File: src/rtl/riscv_pkg.sv
// Shared definitions for the load/store path.
//   F3_*          : RV32I load/store funct3 encodings
//   lsu_state_t   : load_store_unit FSM state encoding
//   access_size() : byte count for a funct3 (size bits only)
package riscv_pkg;

  localparam logic [2:0] F3_B  = 3'b000;
  localparam logic [2:0] F3_H  = 3'b001;
  localparam logic [2:0] F3_W  = 3'b010;
  localparam logic [2:0] F3_BU = 3'b100;
  localparam logic [2:0] F3_HU = 3'b101;

  typedef enum logic [1:0] {
    ST_IDLE  = 2'd0,
    ST_ISSUE = 2'd1,
    ST_RESP  = 2'd2
  } lsu_state_t;

  // Number of bytes touched; only funct3[1:0] carries the size.
  function automatic logic [2:0] access_size(input logic [2:0] f3);
    case (f3[1:0])
      2'b00:   access_size = 3'd1;
      2'b01:   access_size = 3'd2;
      default: access_size = 3'd4;
    endcase
  endfunction

endpackage

File: src/rtl/load_extend.sv
// Combinational load-data extension.
//   funct3   in  3   load type (lb/lh/lw/lbu/lhu)
//   word     in  32  word captured from the data memory
//   ext_data out 32  sign- or zero-extended result
module load_extend
  import riscv_pkg::*;
(
  input  logic [2:0]  funct3,
  input  logic [31:0] word,
  output logic [31:0] ext_data
);

  always_comb begin
    ext_data = '0;
    case (funct3)
      F3_B:    ext_data = {{24{word[7]}}, word[7:0]};
      F3_H:    ext_data = {{16{word[15]}}, word[15:0]};
      F3_W:    ext_data = word;
      F3_BU:   ext_data = {24'b0, word[7:0]};
      F3_HU:   ext_data = {16'b0, word[15:0]};
      default: ext_data = '0;
    endcase
  end

endmodule

File: src/rtl/load_store_unit.sv
// Load/store sequencer between the EX/MEM register and the data memory.
//   req_*        : request from execute (valid/ready)
//   mem_*        : registered drive to the data memory, live only in ISSUE
//   mem_rdata    : memory output, captured at the end of ISSUE
//   rsp_*        : response to write-back (valid/ready)
//   busy         : pipeline stall, the inverse of req_ready
//   load_count / store_count : saturating counts of error-free accesses
//
// Handshake: a transfer happens on a rising edge where valid && ready are
// both high; valid holds its payload stable until that edge. req_ready is
// high only in IDLE, so requests presented while busy are simply ignored.
module load_store_unit
  import riscv_pkg::*;
#(
  parameter int ADDR_LIMIT = 128,
  parameter int CNT_W      = 16
) (
  input  logic             clk,
  input  logic             rst,
  input  logic             req_valid,
  output logic             req_ready,
  input  logic             req_write,
  input  logic [2:0]       req_funct3,
  input  logic [31:0]      req_addr,
  input  logic [31:0]      req_wdata,
  output logic [31:0]      mem_addr,
  output logic [31:0]      mem_wdata,
  output logic             mem_read,
  output logic             mem_write,
  output logic [2:0]       mem_funct3,
  input  logic [31:0]      mem_rdata,
  output logic             rsp_valid,
  input  logic             rsp_ready,
  output logic [31:0]      rsp_data,
  output logic             rsp_err,
  output logic             busy,
  output logic [CNT_W-1:0] load_count,
  output logic [CNT_W-1:0] store_count
);

  lsu_state_t       state_q, state_d;
  logic             write_q, write_d;
  logic [2:0]       funct3_q, funct3_d;
  logic [31:0]      mem_addr_q, mem_addr_d;
  logic [31:0]      mem_wdata_q, mem_wdata_d;
  logic             mem_read_q, mem_read_d;
  logic             mem_write_q, mem_write_d;
  logic [2:0]       mem_funct3_q, mem_funct3_d;
  logic [31:0]      rsp_data_q, rsp_data_d;
  logic             rsp_err_q, rsp_err_d;
  logic [CNT_W-1:0] load_count_q, load_count_d;
  logic [CNT_W-1:0] store_count_q, store_count_d;

  logic [31:0] ext_data;
  logic        f3_ok, misaligned, out_of_range, req_legal;
  logic [32:0] end_addr;

  load_extend u_load_extend (
    .funct3   (funct3_q),
    .word     (mem_rdata),
    .ext_data (ext_data)
  );

  // Legality of the request currently presented. end_addr is one past the
  // last byte touched, computed in 33 bits so it cannot wrap.
  always_comb begin
    if (req_write)
      f3_ok = (req_funct3 == F3_B) || (req_funct3 == F3_H) || (req_funct3 == F3_W);
    else
      f3_ok = (req_funct3 == F3_B) || (req_funct3 == F3_H) || (req_funct3 == F3_W) ||
              (req_funct3 == F3_BU) || (req_funct3 == F3_HU);
    misaligned   = ((req_funct3[1:0] == 2'b01) && req_addr[0]) ||
                   ((req_funct3[1:0] == 2'b10) && (req_addr[1:0] != 2'b00));
    end_addr     = {1'b0, req_addr} + 33'(access_size(req_funct3));
    out_of_range = end_addr > 33'(ADDR_LIMIT);
    req_legal    = f3_ok && !misaligned && !out_of_range;
  end

  always_comb begin
    state_d       = state_q;
    write_d       = write_q;
    funct3_d      = funct3_q;
    rsp_data_d    = rsp_data_q;
    rsp_err_d     = rsp_err_q;
    load_count_d  = load_count_q;
    store_count_d = store_count_q;
    // Memory drive is a one-cycle pulse: cleared unless entering ISSUE.
    mem_addr_d    = '0;
    mem_wdata_d   = '0;
    mem_read_d    = 1'b0;
    mem_write_d   = 1'b0;
    mem_funct3_d  = 3'b000;

    case (state_q)
      ST_IDLE: begin
        if (req_valid) begin
          write_d  = req_write;
          funct3_d = req_funct3;
          if (req_legal) begin
            state_d      = ST_ISSUE;
            mem_read_d   = !req_write;
            mem_write_d  = req_write;
            mem_addr_d   = req_addr;
            mem_wdata_d  = req_wdata;
            mem_funct3_d = {1'b0, req_funct3[1:0]};
          end else begin
            // Rejected: skip the memory entirely.
            state_d    = ST_RESP;
            rsp_err_d  = 1'b1;
            rsp_data_d = '0;
          end
        end
      end
      ST_ISSUE: begin
        state_d    = ST_RESP;
        rsp_err_d  = 1'b0;
        rsp_data_d = write_q ? 32'h0 : ext_data;
      end
      ST_RESP: begin
        if (rsp_ready) begin
          state_d    = ST_IDLE;
          rsp_err_d  = 1'b0;
          rsp_data_d = '0;
          if (!rsp_err_q) begin
            if (write_q) begin
              if (store_count_q != '1) store_count_d = store_count_q + CNT_W'(1);
            end else begin
              if (load_count_q != '1) load_count_d = load_count_q + CNT_W'(1);
            end
          end
        end
      end
      default: state_d = ST_IDLE;
    endcase
  end

  always_ff @(posedge clk or posedge rst) begin
    if (rst) begin
      state_q       <= ST_IDLE;
      write_q       <= 1'b0;
      funct3_q      <= 3'b000;
      mem_addr_q    <= '0;
      mem_wdata_q   <= '0;
      mem_read_q    <= 1'b0;
      mem_write_q   <= 1'b0;
      mem_funct3_q  <= 3'b000;
      rsp_data_q    <= '0;
      rsp_err_q     <= 1'b0;
      load_count_q  <= '0;
      store_count_q <= '0;
    end else begin
      state_q       <= state_d;
      write_q       <= write_d;
      funct3_q      <= funct3_d;
      mem_addr_q    <= mem_addr_d;
      mem_wdata_q   <= mem_wdata_d;
      mem_read_q    <= mem_read_d;
      mem_write_q   <= mem_write_d;
      mem_funct3_q  <= mem_funct3_d;
      rsp_data_q    <= rsp_data_d;
      rsp_err_q     <= rsp_err_d;
      load_count_q  <= load_count_d;
      store_count_q <= store_count_d;
    end
  end

  assign req_ready   = (state_q == ST_IDLE);
  assign busy        = !req_ready;
  assign rsp_valid   = (state_q == ST_RESP);
  assign rsp_data    = rsp_data_q;
  assign rsp_err     = rsp_err_q;
  assign mem_addr    = mem_addr_q;
  assign mem_wdata   = mem_wdata_q;
  assign mem_read    = mem_read_q;
  assign mem_write   = mem_write_q;
  assign mem_funct3  = mem_funct3_q;
  assign load_count  = load_count_q;
  assign store_count = store_count_q;

endmodule

File: config.mk
export PLATFORM = ihp-sg13g2
export DESIGN_NAME = load_store_unit
export DESIGN_NICKNAME = d
export VERILOG_FILES = /design/src/rtl/riscv_pkg.sv /design/src/rtl/load_extend.sv /design/src/rtl/load_store_unit.sv
export SDC_FILE = /design/constraint.sdc
export NUM_CORES = 1
export LEC_CHECK = 0
export BUFFER_PORTS_ARGS = -buffer_cell sg13g2_buf_4
export CORE_MARGIN = 25
export CORE_UTILIZATION = 48
export CTS_CLUSTER_SIZE = 6
export DETAILED_ROUTE_END_ITERATION = 7
export GPL_ROUTABILITY_DRIVEN = 0
export HOLD_SLACK_MARGIN = 0.06
export MAX_ROUTING_LAYER = Metal4
export PLACE_DENSITY = 0.81
export REMOVE_ABC_BUFFERS = 1
export SLEW_MARGIN = 10
export SYNTH_ARGS = -nofsm -noshare
export SYNTH_HDL_FRONTEND = slang
export SYNTH_SLANG_ARGS = --single-unit
File: constraint.sdc
create_clock -name clk -period 3.6 [get_ports clk]
set_input_delay 0.72 -clock clk [delete_from_list [all_inputs] [get_ports clk]]
set_output_delay 0.72 -clock clk [all_outputs]
set_load 0.01 [all_outputs]
After elaboration in Yosys (flattened, before gate mapping)
Index checks and enable logic that the tools add are counted.

storage, ports and cells
  register bits after elaboration = 140
  output and inout port bits = 137

cells by class
  $add $sub $neg = 3
  order comparisons = 1
  equal/unequal tests = 17
  muxes and demuxes = 31
  bitwise gates (word level) = 2
  reductions and logical operators = 24

operators by type and width
  cell                     number
  $mux W32                 10
  $pmux W32 S5             1
  $pmux W32 S3             1
  $add A32 B3 Y33          1
  $gt A33 B8 Y1 const B    1
  $add A16 B1 Y16 const B  2
  $ne A16 B16 Y1 const B   2
  $eq A3 B3 Y1 const B     4
  $mux W2                  6
  $mux W1                  10
  $reduce_and A5 Y1        2
  $eq A3 B1 Y1 const B     2
  $eq A3 B2 Y1 const B     2
  $logic_not A3 Y1         2
  $pmux W2 S3              1
  $pmux W3 S2              1
  $logic_or A1 B1 Y1       5
  $eq A2 B1 Y1 const B     2
  $eq A2 B2 Y1 const B     2
  $logic_and A1 B1 Y1      4
  $logic_not A1 Y1         4
  $logic_not A2 Y1         2
  $ne A2 B2 Y1 const B     2
  $reduce_and A2 Y1        2
  6 further kinds          7

Longest topological paths before layout
Gate-level depths: netlist of the first run.

  depth after elaboration = 11
  gate-level depth with buffers = 8

By module
From an unflattened synthesis of the first run, not the netlist that was laid out.

second synthesis, totals
  cell total of the unflattened synthesis = 530
  area total of the unflattened synthesis = 9589.1 µm²

modules (own cells, without submodules)
  module           times used  cells each  area each (µm²)  seq. area each (µm²)
  load_store_unit  1           451         8854.2           5584.7
  load_extend      1           79          734.8            0.0

Worst setup path before layout of the first run
Ideal clock, no wire load.

  kind = in2reg
  from = input port req_addr[3]
  to = register mem_wdata_q[0], in the netlist mem_wdata[0]
  data arrival time = 1.725 ns
  required time = 3.484 ns
  setup slack = 1.759 ns
  stages = 8
  buffers on the path = 2
  path through = and3_1 > nand4_1 > or4_1 > a21o_1 > nor3_1 > buf_4 > buf_8 > and2_1

between the ends
  longest elaborated chain between the ends = 7

RTL lines
  item                      line                    source
  start, declared           load_store_unit.sv:24   input logic [31:0] req_addr,
  $add A32 B3 Y33           load_store_unit.sv:74   end_addr = {1'b0, req_addr} + 33'(access_size(req_funct3));
  $gt A33 B8 Y1             load_store_unit.sv:75   out_of_range = end_addr > 33'(ADDR_LIMIT);
  $logic_not A1 Y1          load_store_unit.sv:76   req_legal = f3_ok && !misaligned && !out_of_range;
  $logic_and A1 B1 Y1       load_store_unit.sv:76
  $mux W32                  load_store_unit.sv:99   if (req_legal) begin
  $mux W32                  load_store_unit.sv:96   if (req_valid) begin
  $mux W32                  load_store_unit.sv:94   case (state_q)
  named net mem_wdata_d[0]  load_store_unit.sv:45   logic [31:0] mem_wdata_q, mem_wdata_d;
  end signal, assigned      load_store_unit.sv:156  mem_wdata_q <= mem_wdata_d;
  end, declared             load_store_unit.sv:45

The timed path passes the listed nets, and every way through them passes these cells.
A chain may end at the register's enable or synchronous reset.

Worst setup path after layout of the first run
  from = input port req_addr[21]
  to = register mem_addr_q[5], in the netlist mem_addr[5]

between the ends
  longest elaborated chain between the ends = 7

RTL lines
  item                     line                    source
  $add A32 B3 Y33          load_store_unit.sv:74
  $gt A33 B8 Y1            load_store_unit.sv:75
  $logic_not A1 Y1         load_store_unit.sv:76
  $logic_and A1 B1 Y1      load_store_unit.sv:76
  $mux W32                 load_store_unit.sv:99
  $mux W32                 load_store_unit.sv:96
  $mux W32                 load_store_unit.sv:94
  named net mem_addr_d[5]  load_store_unit.sv:44   logic [31:0] mem_addr_q, mem_addr_d;
  end signal, assigned     load_store_unit.sv:155  mem_addr_q <= mem_addr_d;
  end, declared            load_store_unit.sv:44

The timed path passes the listed nets, and every way through them passes these cells.

==> flow_summary.ini, run 1 <==
[clock_network]
postCtsResizedCells = 0
hold_buffers = 0
cts_buffers = 49
cts.path.max_buffers = 3
insertion_delay_ns = 0.37
cts_setup_buffers = 0
cts_root_buf = buf_8
cts_max_level = 5
clk_pin_slew_ns = 0.02
cts_tree = done
cts_sinks = 114

[detailed_routing]
routed.top_layer = Metal4
wl_metal3_mm = 12.34
first_pass_iters = 4
drc = 0
via_count = 4544
drt-initial-drc-count = 307
finalWirelength_mm = 26.05
wl_metal2_mm = 13.21
drtAntennaViolNets = 0
drt-vias-per-instance = 5.687
metal4_length_um = 497
wl_per_cell_um = 32.60

[global_routing]
grt-ovfl-total = 0
grt_pass1_vias = 4862
grt_max_degree = 17
grt_pass1_wl_mm = 38.27
antenna_found_initial = 0
grt_usage_pct = 13.33

[timing]
fmax_mhz = 459.5
tightestPinTransition_ns = 0.4907
hold_viol = 0
tns_ns = 0
rsz0062_at_grt = no
setup_viol = 0
skew_ns = 0.01419
period_share_pct = 60.45
relSlewSlack_pct = 80.43
period_minus_slack_ns = 2.176
final-max-slew-violation-count = 0
drv_fanout = 1

[finish]
fin_nets = 891
insertedDiodeCount = 0
drive_gt1_share_pct = 33.29
fin_cells = 799
area_delta_synth_final_pct = 49.93

[die]
row_count = 36
dieWidth_um = 190.1
floorplan.die_area_um2 = 36140
nWellTaps = 0
start_util_pct = 49.74
core-area_um2 = 18940
die_h_um = 190.1
pin_count = 241

[yosys]
syn_inst = 506
netlist_area_um2 = 9422
yosysSeqAreaShare_pct = 59.27
synth-main-ff-cell = dfrbpq_1
syn_avg_cell_area_um2 = 18.62
synth.distinct_cells = 32
yosys_warnings = 1
ys_seq_elements = 114

[run_status]
violations = max-fanout violations
status = complete, but fails checks

[critical_path]
worstPathArrival_ns = 2.41
endpoint = mem_addr[5]
cp-end-kind = register
cp_max_fo = 8
r2r_setup_slack_ns = 1.90
r2r_start = state_q[0]
cp-start-kind = input pin
reg2reg_depth = 8
crit_path_start = req_addr[21]
required_ns = 3.84
r2r_end = mem_addr[5]
path_class = in2reg

[power]
p_per_area_nw_per_um2 = 283.0
peakVddDrop_mv = 6.213
p_leak_nw = 445.5
switching_share_pct = 17.98
p_seq_share_pct = 45.9
p_int_w = 0.003278
p_sw_w = 0.0007189
clkPwrFrac_pct = 46.3
power_frac_comb_pct = 7.8

[placement]
dp_cells = 736
place_hpwl_mm = 21.09
io_buffer_count = 214

[run]
maxCapViolations = 0

[worst_hold_path]
hp-class = reg2reg
-- synth_stat cells, types with 5 or more instances --
cell type | number | area [um^2]
and3_1 | 5 | 63.50
nand4_1 | 15 | 163.3
inv_1 | 10 | 54.43
nor2b_1 | 7 | 63.50
and2_1 | 43 | 390.1
dfrbpq_1 | 114 | 5585
nand2_1 | 26 | 188.7
a21o_1 | 12 | 152.4
a21oi_1 | 24 | 217.7
nand3_1 | 47 | 426.4
buf_1 | 44 | 319.3
buf_2 | 5 | 45.36
a22oi_1 | 9 | 97.64
xor2_1 | 9 | 130.6
xnor2_1 | 19 | 275.8
nor3_1 | 8 | 72.58
buf_8 | 5 | 117.9
o21ai_1 | 37 | 335.7
mux2_1 | 5 | 90.72
or2_1 | 29 | 263.1
nor2_1 | 9 | 65.32
nor4_1 | 7 | 76.20
-- layer usage --
layer   vias to the layer above  track usage (%)
Metal1                     2357                -
Metal2                     2074            23.01
Metal3                      113            16.11
Metal4                        0          0.07384
Metal5                        -                -
-- power by group through the flow --
stage / Clock [W] / Sequential [W] / Combinational [W]
floorplan: 0 / 0.00186 / 0.000122
global placement: 0 / 0.00185 / 0.000302
detailed placement: 0 / 0.00185 / 0.000308
CTS: 0.00186 / 0.00184 / 0.000309
global route: 0.00193 / 0.00184 / 0.000340
finish: 0.00185 / 0.00184 / 0.000310
-- cell type report --
class,instances,area [um^2]
Clock inverter,14,76.20
Timing Repair Buffer,260,3440
Sequential cell,114,5585
Inverter,10,54.43
Clock buffer,49,1504
Tie cell,26,188.7
Fill cell,772,4815
Multi-Input combinational cell,326,3279
-- layout by cell type, fill, tap and decap left out, drive strengths merged, types with 5 or more instances in the layout --
| master | netlist | routed |
|---|---|---|
| nor4 | 8 | 8 |
| nand2 | 26 | 26 |
| a21oi | 25 | 25 |
| tielo | 1 | 26 |
| o21ai | 37 | 37 |
| nor2 | 9 | 9 |
| a22oi | 9 | 9 |
| nor2b | 8 | 8 |
| nor3 | 8 | 8 |
| buf | 55 | 309 |
| dfrbpq | 114 | 114 |
| and2 | 43 | 43 |
| a21o | 12 | 12 |
| nand3 | 47 | 47 |
| or2 | 29 | 29 |
| inv | 10 | 24 |
| mux2 | 5 | 5 |
| xor2 | 9 | 9 |
| xnor2 | 19 | 19 |
| nand4 | 15 | 15 |
| and3 | 5 | 5 |
-- worst min path at each step --
stage | endpoint | depth (start not counted) | from | slack (ns)
finish | load_count[7] | 1 | load_count[7] | 0.30
global route | store_count[12] | 1 | store_count[12] | 0.31
CTS | store_count[12] | 1 | store_count[12] | 0.29
detailed placement | store_count[12] | 1 | store_count[12] | 0.29
global placement | store_count[7] | 1 | store_count[7] | 0.28
floorplan | state_q[1] | 1 | state_q[1] | 0.28
-- through the flow --
stage	hold WS, ns	util, %	total power [W]	area [um^2]	setup slack (ns)
detailed placement	0.2883	66.24	0.002159	12550	1.138
floorplan	0.2775	-	0.001978	9106	0.7168
global route	0.3079	74.58	0.004117	14130	1.248
finish	0.2958	74.58	0.003998	14130	1.424
global placement	0.2841	66.24	0.002148	12550	1.231
CTS	0.2945	74.58	0.004010	14130	1.482
-- flip-flops by register name (all words and copies together), names as in the netlist, 2 cells and up --
signal,cells
state_q,2
mem_wdata,32
funct3_q,3
rsp_data,32
load_count,16
store_count,16
mem_addr,7
mem_funct3,2
-- critical path: stages --
cell	delay, ns
buf_4	0.08
nand4_1	0.13
or4_1	0.26
nor4_1	0.19
a21oi_1	0.10
nor3_1	0.32
buf_1	0.24
buf_1	0.12
buf_1	0.14
and2_1	0.12
-- cells by family after synthesis --
family          after synthesis  share of synthesized area (%)
flops                       114                          59.27
xor+xnor                     28                          4.314
buf+inv                      65                          5.854
other cells                   1                        0.07703
mux                           5                         0.9629
compound gates               86                          9.144
simple gates                207                          20.37
Power figures use the tool's default switching activity.
==> run 2, diff against run 1 <==
- CORE_UTILIZATION: 48 -> 43
- PLACE_DENSITY: 0.81 -> 0.77
- clock period: 3.6 -> 1.82 ns (I/O delays scaled with it)
==> run 2 against run 1 <==
Against the previous run: sequential power grew 97%; the run still ends with max-fanout violations unresolved; cell count rose by 1.6%; utilization shrank 7.1 points; power up 98%; highest routed layer unchanged.
==> flow_summary.ini, run 2 (synthesis results as in run 1) <==
[run_status]
status = complete, but fails checks
violations = max-fanout violations

[timing]
fin_ws_ns = 0.3339
drv_fanout = 1
setup_viol = 0
final-max-slew-violation-count = 0
period_share_pct = 81.65
fmax_mhz = 672.9
hold_viol = 0
rsz0062_at_grt = no
period_minus_slack_ns = 1.486
skew_ns = 0.004891
tns_ns = 0
relSlewSlack_pct = 77.99
tightestPinTransition_ns = 0.5518

[clock_network]
clk_pin_slew_ns = 0.02
cts_buffers = 49
cts.path.max_buffers = 3
cts_max_level = 5
cts_sinks = 114
insertion_delay_ns = 0.36
hold_buffers = 0
postCtsResizedCells = 0
cts_setup_buffers = 0
cts_root_buf = buf_8
cts_tree = done

[finish]
final_cell_mix = 217 x buf_4, 114 x dfrbpq_1, 50 x buf_1, 47 x nand3_1, 43 x and2_1
insertedDiodeCount = 0
final_core_util_pct = 67.48
fin_nets = 904
drive_gt1_share_pct = 33.87
design_area_um2 = 14280
fillers = 992
area_delta_synth_final_pct = 51.59
final_common_cell = buf_4

[global_routing]
grt_busiest_layer = Metal2
grt_pass1_wl_mm = 37.85
grt-ovfl-total = 0
antenna_found_initial = 0
grt_pass1_vias = 4905
grt_max_degree = 17
use_metal2_pct = 19.59
grt_use_metal3_pct = 15.66
grt.metal4_usage_pct = 0.1017
grt_usage_pct = 12.12

[detailed_routing]
via_count = 4519
finalWirelength_mm = 25.79
drtAntennaViolNets = 0
drt-initial-drc-count = 181
drt-vias-per-instance = 5.565
wl_per_cell_um = 31.77
drc = 0
first_pass_iters = 4

[critical_path]
worst_path_most_repeated_cell = buf_1
cp_cell_sequence = buf_4 > buf_1 > nand4_1 > or4_1 > nor4_1 > a21oi_1 > nor3_1 > buf_2 > buf_1 > and2_1
slowest_delay_ns = 0.23
worstPathArrival_ns = 1.73
required_ns = 2.06
cp-end-kind = register
path_class = in2reg
critPathBufInv = 4
crit_family = simple AND/OR/NAND/NOR gates
cp_max_fo = 8
cp_slowest_cell = or4_1
cp-start-kind = input pin

[placement]
dpl_cell_area_um2 = 12700
io_buffer_count = 214
dpl_worst_slack_ns = -0.03270
place_hpwl_mm = 21.20

[die]
start_util_pct = 44.51
nWellTaps = 0
core-area_um2 = 21170
floorplan.die_area_um2 = 39210
dieWidth_um = 198.0
die_h_um = 198.0
row_count = 38
pin_count = 241

[power]
power.total_w = 0.007910
p_leak_nw = 563.9
peakVddDrop_mv = 17.75
p_per_area_nw_per_um2 = 553.8

[worst_hold_path]
hp-class = in2reg

[run]
maxCapViolations = 0
[run 2: path summary, 6_finish.rpt]
check                      slack (ns)  cells after the start            from         endpoint
max in group asynchronous        0.92                      5             rst      rsp_data[9]
min reg2reg                      0.29                      1  store_count[5]   store_count[5]
max reg2reg                      0.37                      6      state_q[1]  store_count[12]
min                              0.14                      2       req_write         mem_read
min in group asynchronous        0.51                      3             rst   load_count[14]
max                              0.33                     10    req_addr[21]    mem_wdata[15]
[run 2: stage by stage]
stage | cells | hold WS [ns]
after floorplan | 476 | 0.2775
after global placement | 749 | 0.2840
after detailed placement | 749 | 0.2866
after CTS | 812 | 0.1280
after global routing | 812 | 0.1222
final | 812 | 0.1443
[run 2: layout make-up]
| cell class | instances | area [um^2] | share of cell area (%) |
|---|---|---|---|
| Inverter | 10 | 54.43 | 0.3811 |
| Clock buffer | 49 | 1504 | 10.53 |
| Sequential cell | 114 | 5585 | 39.10 |
| Tie cell | 26 | 188.7 | 1.321 |
| Timing Repair Buffer | 273 | 3596 | 25.18 |
| Clock inverter | 14 | 76.20 | 0.5335 |
| Multi-Input combinational cell | 326 | 3279 | 22.95 |
[run 2: routing by layer]
layer | vias up | routed length [um]
Metal5 | - | 0
Metal4 | 0 | 299
Metal3 | 59 | 13090
Metal2 | 2073 | 12400
Metal1 | 2387 | -
[run 2: power by group]
part | total [W] | switching (W) | internal (W)
clock | 0.00364 | 0.00102 | 0.00262
sequential | 0.00363 | 0.0000865 | 0.00355
combinational | 0.000637 | 0.000307 | 0.000330
==> run 3, diff against run 2 <==
- clock period: 1.82 -> 1.2 ns (I/O delays scaled with it)
==> run 3 against run 2 <==
Against the previous run: the run ends with max-fanout violations, negative setup slack unresolved; setup slack lost 0.47 ns; clock-buffer cell count is the same; clock skew grew 0.016 ns; largest cell class unchanged; highest routed layer unchanged.
==> flow_summary.ini, run 3 (synthesis results as in run 1) <==
[finish]
regArea_um2 = 5590
final_cell_mix = 212 x buf_4, 111 x dfrbpq_1, 103 x buf_1, 48 x buf_8, 47 x nand3_1
area_delta_synth_final_pct = 70.02
fillers = 788
drive_gt1_share_pct = 35.14
fin_nets = 1034
multi_input_area_um2 = 3400
insertedDiodeCount = 0
final_common_cell = buf_4

[detailed_routing]
drt-vias-per-instance = 5.617
via_count = 5291
drtAntennaViolNets = 0
first_pass_iters = 4
drt-initial-drc-count = 462
drc = 0
finalWirelength_mm = 29.81
wl_per_cell_um = 31.65

[clock_network]
cts_root_buf = buf_8
cts_sinks = 114
clk_pin_slew_ns = 0.02
cts_buffers = 49
insertion_delay_ns = 0.37
cts.path.max_buffers = 3
cts_tree = done
cts_max_level = 5

[timing]
period_minus_slack_ns = 1.336
fin_ws_ns = -0.1362
drv_fanout = 1
fmax_mhz = 748.4
tightestPinTransition_ns = 0.2949
relSlewSlack_pct = 88.24
final-max-slew-violation-count = 0
period_share_pct = 111.3
hold_viol = 0
tns_ns = -4.903
skew_ns = 0.02130
holdWs_ns = 0.1228
setup_viol = 82
rsz0062_at_grt = yes

[power]
p_per_area_nw_per_um2 = 770.9
switching_share_pct = 18.54
clkPwrFrac_pct = 45.2
power_frac_comb_pct = 10.7
p_seq_share_pct = 44.1
power.total_w = 0.01235
peakVddDrop_mv = 7.129
p_sw_w = 0.002289
p_leak_nw = 510.4
p_int_w = 0.01006

[die]
floorplan.die_area_um2 = 39210
pin_count = 241
die_h_um = 198.0
dieWidth_um = 198.0
core-area_um2 = 21170
row_count = 38
nWellTaps = 0
start_util_pct = 44.51

[critical_path]
path_class = reg2reg
cp-end-kind = register
required_ns = 1.44
cp_max_fo = 3
cp-start-kind = register
worstPathArrival_ns = 1.57

[global_routing]
grt_max_degree = 17
grt-ovfl-total = 0
grt_pass1_wl_mm = 41.48
antenna_found_initial = 0
grt_usage_pct = 13.26
grt_pass1_vias = 5311

[placement]
io_buffer_count = 214
place_hpwl_mm = 21.63

[run_status]
violations = max-fanout violations, negative setup slack
status = complete, but fails checks

[worst_hold_path]
hp-class = in2reg

[run]
maxCapViolations = 0
-- run 3: cell types whose count changed in the layout (fill, tap and decap cells not counted), sizes merged --
cell / before / now
dlygate4sd3: 0 / 45
buf: 322 / 407
-- run 3: critical path, stage by stage, from the launching register on --
cell      delay (ns)
dfrbpq_1        0.19
nand4_1         0.27
or3_1           0.21
o21ai_1         0.17
buf_2           0.14
buf_8           0.08
nor2_1          0.04
xnor2_1         0.10
-- run 3: final cells by class --
cell class                      instances  area share (%)
Sequential cell                       114           34.90
Timing Repair Buffer                  403           32.48
Multi-Input combinational cell        326           21.23
Clock buffer                           49           9.390
Tie cell                               26           1.178
Clock inverter                         14          0.4757
Inverter                               10          0.3511
-- run 3: power groups by stage --
stage                     registers (W)  logic [W]  clock network (W)
after global placement          0.00548    0.00110                  0
final                           0.00545    0.00132            0.00558
after global routing            0.00546    0.00142            0.00585
after floorplan                 0.00557   0.000364                  0
after CTS                       0.00545    0.00123            0.00558
after detailed placement        0.00548    0.00113                  0
-- run 3: final timing paths --
kind | to | startpoint | slack, ns | cells after the start
worst min-delay path | mem_funct3[1] | req_funct3[1] | 0.12 | 3
worst max-delay path | load_count[1] | load_count[7] | -0.14 | 7
worst min register to register | rsp_data[18] | rsp_data[18] | 0.30 | 2
worst max register to register | load_count[1] | load_count[7] | -0.14 | 7
max in group asynchronous | mem_wdata[12] | rst | 0.54 | 4
min in group asynchronous | write_q | rst | 0.24 | 3
-- run 3: per-layer routing --
metal | vias to the layer above | GRT usage, % | routed length, um
Metal5 | - | - | 0
Metal4 | 0 | 0.1243 | 882
Metal3 | 161 | 15.97 | 14030
Metal2 | 2468 | 22.91 | 14900
Metal1 | 2662 | - | -
-- run 3: through the flow --
step,setup WS (ns),cells,util (%),area [um^2]
5_1_grt,-0.1823,942,75.68,16020
2_1_floorplan,-1.203,476,-,9106
4_1_cts,0.0001392,928,73.83,15630
6_report,-0.1362,942,75.68,16020
3_3_place_gp,-0.3779,820,62.76,13280
3_5_place_dp,-0.4613,820,62.76,13280
-- run 3: what timing repair did --
action / in CTS / in global routing
hold buffers: 43 / 2
setup buffers: 3 / 13
endpoints found under the setup margin: 48 / 99
hold endpoints to repair: 43 / 2
resized for setup: 9 / 47
pin swaps: 5 / 34
